==> src/rtl/sample_sequencer.sv <==
// -----------------------------------------------------------------------------
// sample_sequencer
//   Chooses the 16-bit sample presented to the delta-sigma PW modulator.
//   FIFO mode (src_sel=0): host samples are queued in a small FIFO and one is
//   released every (rate_div+1) modulator pulses. Triangle mode (src_sel=1):
//   triangle-generator updates pass straight through to u_out.
//
// Ports
//   clk, reset        clock, synchronous active-high reset
//   enable            sequencing active (divider runs, triangle grants allowed)
//   src_sel           0 = FIFO source, 1 = triangle source
//   pulse_done        one strobe per modulator PWM pulse
//   rate_div          release period minus one, in pulses
//   wr_valid/wr_data  host push request and sample
//   wr_ready          push accepted on wr_valid && wr_ready
//   flush             empty the FIFO
//   tri_valid/data    triangle update offer
//   tri_ready         triangle update consumed on tri_valid && tri_ready
//   u_out, u_load     current modulator sample, one-cycle strobe when it changes
//   fifo_level        entries held (0..depth)
//   underrun          sticky: a release tick found the FIFO empty
//   underrun_clr      clear underrun (a simultaneous set wins)
//
// Handshakes: a transfer happens on the clock edge where valid && ready are both
// high; ready never depends on valid, and valid may be held across cycles.
// -----------------------------------------------------------------------------
module sample_sequencer #(
   parameter int SAMPLE_BITS = 16,
   parameter int DEPTH_LOG2  = 2,
   parameter int DIV_BITS    = 8
) (
   input  logic                   clk,
   input  logic                   reset,
   input  logic                   enable,
   input  logic                   src_sel,
   input  logic                   pulse_done,
   input  logic [DIV_BITS-1:0]    rate_div,
   input  logic                   wr_valid,
   input  logic [SAMPLE_BITS-1:0] wr_data,
   output logic                   wr_ready,
   input  logic                   flush,
   input  logic                   tri_valid,
   input  logic [SAMPLE_BITS-1:0] tri_data,
   output logic                   tri_ready,
   output logic [SAMPLE_BITS-1:0] u_out,
   output logic                   u_load,
   output logic [DEPTH_LOG2:0]    fifo_level,
   output logic                   underrun,
   input  logic                   underrun_clr
);

   localparam int DEPTH = 1 << DEPTH_LOG2;
   localparam logic [DEPTH_LOG2:0]    FULL_LEVEL = (DEPTH_LOG2+1)'(DEPTH);
   localparam logic [DEPTH_LOG2:0]    LVL_ONE    = (DEPTH_LOG2+1)'(1);
   localparam logic [DEPTH_LOG2-1:0]  PTR_ONE    = DEPTH_LOG2'(1);
   localparam logic [DIV_BITS-1:0]    CNT_ONE    = DIV_BITS'(1);
   localparam logic [SAMPLE_BITS-1:0] MIDSCALE   = {1'b1, {(SAMPLE_BITS-1){1'b0}}};

   logic [DIV_BITS-1:0]    r_cnt;
   logic [SAMPLE_BITS-1:0] r_mem [DEPTH];
   logic [DEPTH_LOG2-1:0]  r_wr_ptr;
   logic [DEPTH_LOG2-1:0]  r_rd_ptr;
   logic [DEPTH_LOG2:0]    r_level;
   logic [SAMPLE_BITS-1:0] r_u_out;
   logic                   r_u_load;
   logic                   r_underrun;

   logic                   w_full;
   logic                   w_empty;
   logic                   w_tick;
   logic                   w_push;
   logic                   w_pop;
   logic                   w_tri_take;
   logic                   w_underrun_set;
   logic                   w_load;
   logic [SAMPLE_BITS-1:0] w_load_data;

   assign w_full  = (r_level == FULL_LEVEL);
   assign w_empty = (r_level == '0);

   // >= rather than == so that lowering rate_div below the running count
   // releases on the very next pulse instead of waiting for a wrap.
   assign w_tick = enable && pulse_done && (r_cnt >= rate_div);

   assign wr_ready  = !w_full && !flush;
   assign tri_ready = src_sel && enable;

   assign w_push         = wr_valid && wr_ready;
   assign w_pop          = w_tick && !src_sel && !w_empty && !flush;
   assign w_underrun_set = w_tick && !src_sel && w_empty;
   assign w_tri_take     = tri_valid && tri_ready;

   // src_sel makes pop and triangle take mutually exclusive.
   always_comb begin
      w_load      = 1'b0;
      w_load_data = r_u_out;
      if (w_pop) begin
         w_load      = 1'b1;
         w_load_data = r_mem[r_rd_ptr];
      end else if (w_tri_take) begin
         w_load      = 1'b1;
         w_load_data = tri_data;
      end
   end

   // Pulse divider: counts pulses while enabled, restarts on each tick.
   always_ff @(posedge clk) begin
      if (reset || !enable) begin
         r_cnt <= '0;
      end else if (pulse_done) begin
         if (w_tick) r_cnt <= '0;
         else        r_cnt <= r_cnt + CNT_ONE;
      end
   end

   // Storage needs no reset; the level/pointers decide what is valid.
   always_ff @(posedge clk) begin
      if (w_push) r_mem[r_wr_ptr] <= wr_data;
   end

   always_ff @(posedge clk) begin
      if (reset || flush) begin
         r_wr_ptr <= '0;
         r_rd_ptr <= '0;
         r_level  <= '0;
      end else begin
         if (w_push) r_wr_ptr <= r_wr_ptr + PTR_ONE;
         if (w_pop)  r_rd_ptr <= r_rd_ptr + PTR_ONE;
         if (w_push && !w_pop)      r_level <= r_level + LVL_ONE;
         else if (w_pop && !w_push) r_level <= r_level - LVL_ONE;
      end
   end

   always_ff @(posedge clk) begin
      if (reset) begin
         r_u_out  <= MIDSCALE;
         r_u_load <= 1'b0;
      end else begin
         r_u_out  <= w_load_data;
         r_u_load <= w_load;
      end
   end

   always_ff @(posedge clk) begin
      if (reset)               r_underrun <= 1'b0;
      else if (w_underrun_set) r_underrun <= 1'b1;
      else if (underrun_clr)   r_underrun <= 1'b0;
   end

   assign u_out      = r_u_out;
   assign u_load     = r_u_load;
   assign fifo_level = r_level;
   assign underrun   = r_underrun;

endmodule
==> config.mk <==
export PLATFORM = ihp-sg13g2
export DESIGN_NAME = sample_sequencer
export DESIGN_NICKNAME = d
export VERILOG_FILES = /design/src/rtl/sample_sequencer.sv
export SDC_FILE = /design/constraint.sdc
export NUM_CORES = 1
export LEC_CHECK = 0
export BUFFER_PORTS_ARGS = -buffer_cell sg13g2_buf_2
export CORE_AREA = 20 20 154 157
export DETAILED_ROUTE_END_ITERATION = 8
export DIE_AREA = 0 0 174 177
export GPL_TIMING_DRIVEN = 0
export HOLD_SLACK_MARGIN = 0.06
export PLACE_DENSITY = 0.74
export RECOVER_POWER = 100
export SLEW_MARGIN = 25
export SYNTH_ARGS = -nofsm -noshare
export SYNTH_HDL_FRONTEND = slang
export SYNTH_SLANG_ARGS = --single-unit
==> constraint.sdc <==
create_clock -name clk -period 1.1 [get_ports clk]
set_input_delay 0.11 -clock clk [delete_from_list [all_inputs] [get_ports clk]]
set_output_delay 0.11 -clock clk [all_outputs]
set_load 0.1 [all_outputs]
==> impl_metrics.json, run 1 <==
{
  "floorplan.die_area_mm2": 0.0308,
  "netlist-cell-type-count": 34,
  "clockPowerShare_pct": 25.0,
  "die_width_um": 174,
  "dr_total_vias": 3612,
  "grt_antenna_before_repair": 0,
  "run_status": "finished with violations",
  "maximum_number_of_pins_on_one_net_before_global_route_repair": 17,
  "htreeDepth": 4,
  "worst-r2r-setup-slack_ns": -0.27,
  "wire_length_of_the_first_global_routing_pass_um": 26400,
  "synthFlopType": "dfrbpq_1",
  "inserted_clock_buffers": 17,
  "finalWorstPathRequiredPeriod_ns": 1.37,
  "rr_endpoint": "fifo_level[0]",
  "worst_setup_path_end_kind": "flip-flop",
  "min_path_type": "primary input to flip-flop",
  "crit-reg2reg-launch": "r_cnt[2]",
  "synth.cell_area_mm2": 0.00872,
  "cp.arrival_ns": 1.57,
  "timing_max_transition_violations_final": 0,
  "starting_density_of_the_core_pct": 49.4,
  "insertion_delay_ns": 0.34,
  "clock_skew_ns": 0.00696,
  "power.static_leakage_nw": 438,
  "p_seq_share_pct": 65.6,
  "switchingPower_mw": 1.33,
  "clk_transition_reported_paths_ns": 0.04,
  "fp.dieH_um": 177,
  "setup.worst_path.start_class": "flip-flop",
  "total_power_mw": 8.12,
  "detail_route.drc_violations": 0,
  "vias_in_the_first_global_route": 4058,
  "ys_ff_latch": 99,
  "worst_ir_drop_vdd_uv": 8960,
  "number_of_antenna_diodes": 0,
  "holdPathEnd": "u_out[15]",
  "cellInternalPower_mw": 6.78,
  "hold_path_startpoint": "reset",
  "globalplace.congestion": 0.549,
  "taps": 0,
  "final_layout_size_suffix_gt1_share_pct": 26.3,
  "area.sequential_mm2": 0.00486,
  "post_layout_net_count": 699,
  "violations": "max-fanout violations, negative setup slack",
  "wl_per_instance_um": 25.9,
  "detailedRoute.firstPassIterationCount": 4,
  "highest_fanout_seen_on_the_critical_path": 7,
  "ys.warnings.count": 1,
  "min_period_over_period_pct": 125,
  "cell_pwr_density_mw_per_mm2": 663,
  "reg2regPathDepth": 9,
  "timing.final.ws_setup_ns": -0.274,
  "multi_input_comb_area_mm2": 0.00358,
  "design.core.area_mm2": 0.0177,
  "detail_route.wirelength_um": 17100,
  "seq_area_frac_synth_pct": 55.6,
  "rows": 35,
  "tritoncts": "built",
  "first_iter_violations": 146,
  "portBuffers": 71,
  "cts.root.buffer_cell": "buf_4",
  "final_cells": 661,
  "finalHoldViolations": 0,
  "finalSetupViolCount": 98,
  "drv_fanout": 1,
  "fillCellCount": 785,
  "aggregate_global_route_resource_usage_pct": 7.61,
  "dp.final_hpwl_um": 12200,
  "required_time_of_the_critical_path_ns": 1.30,
  "clock-sinks": 99,
  "worst_slew_margin_rel_pct": 82.7,
  "max_cap_violations": 0,
  "place.detailed.instances": 563,
  "clk_path_buf_depth": 2,
  "pwr-share-comb_pct": 9.5,
  "i_o_pin_total": 72,
  "area_grow_syn2layout_pct": 40.4,
  "postSynthAreaPerCell_um2": 23.1,
  "postRouteAntennaNets": 0,
  "setup_repair_after_global_routing_missed_its_margin": "true",
  "globalRouteOverflowTotal": 0,
  "power.share.switching_pct": 16.4,
  "critical_path_class": "flip-flop to flip-flop",
  "fmax_mhz": 728,
  "worstMarginPinSlew_ns": 0.435,
  "worstHoldPathCells": 4,
  "detail_route.vias_per_cell": 5.46,
  "post_synth_inst_count": 378
}
kinds of logic after synthesis:
kind of cell / count (synthesis) / share of synthesized area (%)
AND/OR/NAND/NOR: 114 / 12.4
buffers and inverters: 37 / 4.60
other: 1 / 0.0832
XOR/XNOR: 12 / 2.00
flip-flops: 99 / 55.6
AO/OA/AOI/OAI: 34 / 4.85
multiplexers: 81 / 20.5
power by group through the flow:
stage | sequential, mW | combinational, mW | clock (mW)
after floorplan | 5.41 | 0.392 | 0
after global placement | 5.36 | 0.614 | 0
after detailed placement | 5.38 | 0.632 | 0
after CTS | 5.32 | 0.743 | 2.07
after global routing | 5.34 | 0.828 | 2.20
final | 5.32 | 0.767 | 2.03
critical path: stages, from the launching register on:
cell and delay, ns:
dfrbpq_2 0.19, xor2_1 0.11, nor3_2 0.05, a221oi_1 0.21, o21ai_1 0.14, buf_8 0.12, buf_8 0.07, mux2_1 0.13
and3_1 0.10, nor3_1 0.11
cells in the final DEF, fill, tap and decap left out, drive strengths merged:
master         n
nor3          22
and3           3
tiehi         99
xnor2          9
nor2b          6
nor4           1
dlygate4sd3   38
nand3b         3
nor2          32
a221oi        19
mux4          16
dfrbpq        99
a21oi          9
nand3          7
inv           24
mux2          65
and2          17
or2            3
o21ai          4
a22oi          1
buf          160
or3            1
nand2b         8
a21o           1
nand2         11
xor2           3
stage by stage:
step           setup TNS, ns  hold WS (ns)  setup slack, ns  util (%)  area (um2)
2_1_floorplan          -2.35         0.205          -0.0749         -        9640
3_3_place_gp           -5.84         0.280           -0.228      58.3       10300
3_5_place_dp          -21.28         0.280           -0.452      58.9       10400
4_1_cts                -6.41        0.0626           -0.263      68.3       12100
5_1_grt               -18.32        0.0812           -0.379      69.3       12200
6_report              -12.08        0.0941           -0.274      69.3       12200
how the worst max path moves through the flow:
stage          slack, ns          start             to
2_1_floorplan      -0.07  fifo_level[1]   r_mem[0][10]
3_3_place_gp       -0.23       r_cnt[1]      u_out[12]
3_5_place_dp       -0.45       r_cnt[1]      u_out[14]
4_1_cts            -0.26       r_cnt[2]  fifo_level[0]
5_1_grt            -0.38       r_cnt[2]  fifo_level[0]
6_report           -0.27       r_cnt[2]  fifo_level[0]
sequential cells by signal, summed over array words and instances, names as in the netlist, named ones only:
register    flops
u_out          16
r_cnt           8
r_wr_ptr        2
u_load          1
r_rd_ptr        2
fifo_level      3
r_mem          64
underrun        1
layer usage:
metal | global-route usage, % | share of wire, % | routed length (um) | vias up
Metal3 | 12.0 | 44 | 7570 | 68
Metal2 | 19.3 | 53 | 9130 | 1630
Metal5 | 0 | 0 | 0 | -
Metal4 | 0 | 2.5 | 437 | 0
Metal1 | - | - | - | 1914
synthesized netlist by cell type (4+ instances only):
cell	count	area share (%)
nor3_1	14	1.5
and2_1	17	1.8
dfrbpq_1	99	56
nor3_2	8	1.5
a21oi_1	8	0.83
nand2b_1	8	0.83
mux4_1	16	7.0
nand3_1	7	0.73
buf_2	7	0.73
buf_1	8	0.67
xnor2_1	9	1.5
buf_4	5	0.83
nor2b_1	5	0.52
o21ai_1	4	0.42
nor2_2	8	1.0
nor2_1	24	2.0
mux2_1	65	14
buf_8	6	1.6
a221oi_1	19	3.2
inv_1	8	0.50
nand2_1	10	0.83
cell type report:
class                   instances  share of cell area, %
repair buffers                156                   16.6
inverters                      11                  0.548
plain buffers                  25                   4.28
tie cells                      99                   5.87
clock inverters                13                  0.578
flip-flops and latches         99                   39.7
multi-input cells             241                   29.2
clock buffers                  17                   3.20
what timing repair did:
item | 4_1_cts | 5_1_grt
resized for setup | 60 | 23
endpoints found under the setup margin | 67 | 86
setup buffers | 30 | 7
hold endpoints to repair | 83 | 0
hold buffers | 38 | 0
pin swaps | 42 | 16
cloned | 0 | 0
Note: power is estimated with default switching activity, not from simulation.
==> run 2, diff against run 1 <==
==> constraint.sdc (replaced) <==
create_clock -name clk -period 1.1 [get_ports clk]
set_input_delay 0.055 -clock clk [delete_from_list [all_inputs] [get_ports clk]]
set_output_delay 0.055 -clock clk [all_outputs]
set_load 0.1 [all_outputs]
==> run 2 against run 1 <==
Effect of this change: worst setup slack improved by 0.010 ns; critical path type unchanged; largest cell class unchanged; cell area down 0.13%; critical path depth unchanged; the flow still finishes with violations (max-fanout violations, negative setup slack); power grew 0.39%; flip-flop and latch count did not move; die area is the same.
==> impl_metrics.json, run 2 (synthesized netlist as in run 1, its figures left out) <==
{
  "rr_endpoint": "fifo_level[0]",
  "postRouteAntennaNets": 0,
  "layout_commonest_cell": "tiehi",
  "setup_repair_after_global_routing_missed_its_margin": "true",
  "portBuffers": 71,
  "violations": "max-fanout violations, negative setup slack",
  "die_width_um": 174,
  "fillCellCount": 741,
  "endpoint": "fifo_level[0]",
  "grt.busiest_layer": "Metal2",
  "inserted_clock_buffers": 17,
  "clk_path_buf_depth": 2,
  "area_grow_syn2layout_pct": 40.2,
  "vias_in_the_first_global_route": 3922,
  "setup.worst_path.start_class": "flip-flop",
  "critical_path_class": "flip-flop to flip-flop",
  "globalRouteOverflowTotal": 0,
  "first_iter_violations": 203,
  "timing.final.ws_setup_ns": -0.263,
  "number_of_antenna_diodes": 0,
  "reg2regPathDepth": 9,
  "max_cap_violations": 0,
  "dr_total_vias": 3632,
  "finalSetupViolCount": 92,
  "min_path_type": "primary input to flip-flop",
  "detail_route.drc_violations": 0,
  "crit-reg2reg-launch": "r_cnt[2]",
  "cp.arrival_ns": 1.58,
  "rows": 35,
  "cell_pwr_density_mw_per_mm2": 667,
  "place.detailed.instances": 563,
  "maximum_number_of_pins_on_one_net_before_global_route_repair": 17,
  "clk_transition_reported_paths_ns": 0.04,
  "largest_reg_flops": 64,
  "worst_setup_path_end_kind": "flip-flop",
  "i_o_pin_total": 72,
  "wire_length_of_the_first_global_routing_pass_um": 27000,
  "floorplan.die_area_mm2": 0.0308,
  "wl_per_instance_um": 26.0,
  "tritoncts": "built",
  "worst_ir_drop_vdd_uv": 7540,
  "worst-r2r-setup-slack_ns": -0.26,
  "grt_antenna_before_repair": 0,
  "worstMarginPinSlew_ns": 0.442,
  "taps": 0,
  "detailedRoute.firstPassIterationCount": 4,
  "timing_max_transition_violations_final": 0,
  "aggregate_global_route_resource_usage_pct": 7.79,
  "post_layout_net_count": 699,
  "min_period_over_period_pct": 124,
  "grt.metal2_usage_pct": 20.1,
  "crit_start": "r_cnt[2]",
  "power.static_leakage_nw": 448,
  "drv_fanout": 1,
  "grt_use_metal3_pct": 12.1,
  "run_status": "finished with violations",
  "hold-worst-slack_ns": 0.0874,
  "insertion_delay_ns": 0.34,
  "dp.final_hpwl_um": 12400,
  "final_cells": 663,
  "final_layout_size_suffix_gt1_share_pct": 25.2,
  "groute.layer.metal4.usage_pct": 0,
  "starting_density_of_the_core_pct": 49.4,
  "required_time_of_the_critical_path_ns": 1.32,
  "fp.dieH_um": 177,
  "worst_slew_margin_rel_pct": 82.4,
  "layout.cells.most_common_list": "tiehi (99), dfrbpq_1 (92), mux2_1 (65), buf_2 (62), buf_1 (51)",
  "globalplace.congestion": 0.590,
  "design.core.area_mm2": 0.0177,
  "detail_route.vias_per_cell": 5.48,
  "finalWorstPathRequiredPeriod_ns": 1.36,
  "detail_route.wirelength_um": 17200,
  "clock_skew_ns": 0.00282,
  "finished_core_util_pct": 69.2,
  "registers.top_by_ff_count": "r_mem",
  "finalHoldViolations": 0,
  "highest_fanout_seen_on_the_critical_path": 6,
  "fmax_mhz": 734,
  "htreeDepth": 4,
  "cts.root.buffer_cell": "buf_4",
  "totalNegativeSetupSlack_ns": -12.31,
  "clock-sinks": 99
}
-- run 2: changes by cell type in the layout (fill, tap and decap cells not counted), moves of 2 or more --
cell,before,now
buf_2,68,62
buf_1,41,51
nor2b_1,2,4
nor2_2,17,22
nor2_1,15,10
nor2b_2,4,2
-- run 2: final cells by class --
type                            count  area (um2)  share of cell area (%)
Sequential cell                    99        4860                    39.8
Clock inverter                     13        70.8                   0.579
Tie cell                           99         719                    5.88
Buffer                             24         463                    3.78
Clock buffer                       19         406                    3.32
Timing Repair Buffer              157        2060                    16.8
Inverter                           11        70.8                   0.579
Multi-Input combinational cell    241        3580                    29.3
-- run 2: worst min-delay path by stage --
| stage | endpoint | from | cells after the start | slack [ns] |
|---|---|---|---|---|
| 2_1_floorplan | r_cnt[0] | enable | 2 | 0.15 |
| 3_3_place_gp | r_cnt[0] | enable | 3 | 0.24 |
| 3_5_place_dp | r_cnt[0] | enable | 3 | 0.25 |
| 4_1_cts | fifo_level[2] | wr_valid | 5 | 0.08 |
| 5_1_grt | fifo_level[2] | wr_valid | 5 | 0.07 |
| 6_report | fifo_level[2] | wr_valid | 5 | 0.09 |
-- run 2: where the power goes --
group,switching [mW],internal (mW)
sequential,0.0995,5.22
clock,0.905,1.15
combinational,0.342,0.425
total,1.35,6.80
-- run 2: worst max-delay path: stages (launching register included) --
cell and delay (ns):
dfrbpq_2 0.19, xor2_1 0.10, nor3_2 0.10, a221oi_1 0.12
o21ai_1 0.17, buf_8 0.13, buf_2 0.08, mux2_1 0.16
a221oi_1 0.14, nor3_1 0.07
-- run 2: through the flow --
step	worst slack [ns]	power [mW]	instance area, um2
detailed placement	-0.452	6.00	10400
global route	-0.353	8.40	12200
CTS	-0.267	8.17	12100
global placement	-0.240	5.98	10300
floorplan	-0.0638	5.80	9640
finish	-0.263	8.15	12200
-- run 2: what timing repair did --
item | in CTS | in global routing
gates cloned | 0 | 0
endpoints found under the setup margin | 64 | 95
setup buffers | 40 | 7
gates resized for setup | 61 | 30
hold buffers | 38 | 0
pin swaps | 36 | 20
hold endpoints to repair | 91 | 0
-- run 2: metal layers --
| layer | wire, um | part of all wire (%) |
|---|---|---|
| Metal2 | 9360 | 54 |
| Metal3 | 7430 | 43 |
| Metal4 | 450 | 2.6 |
| Metal5 | 0 | 0 |
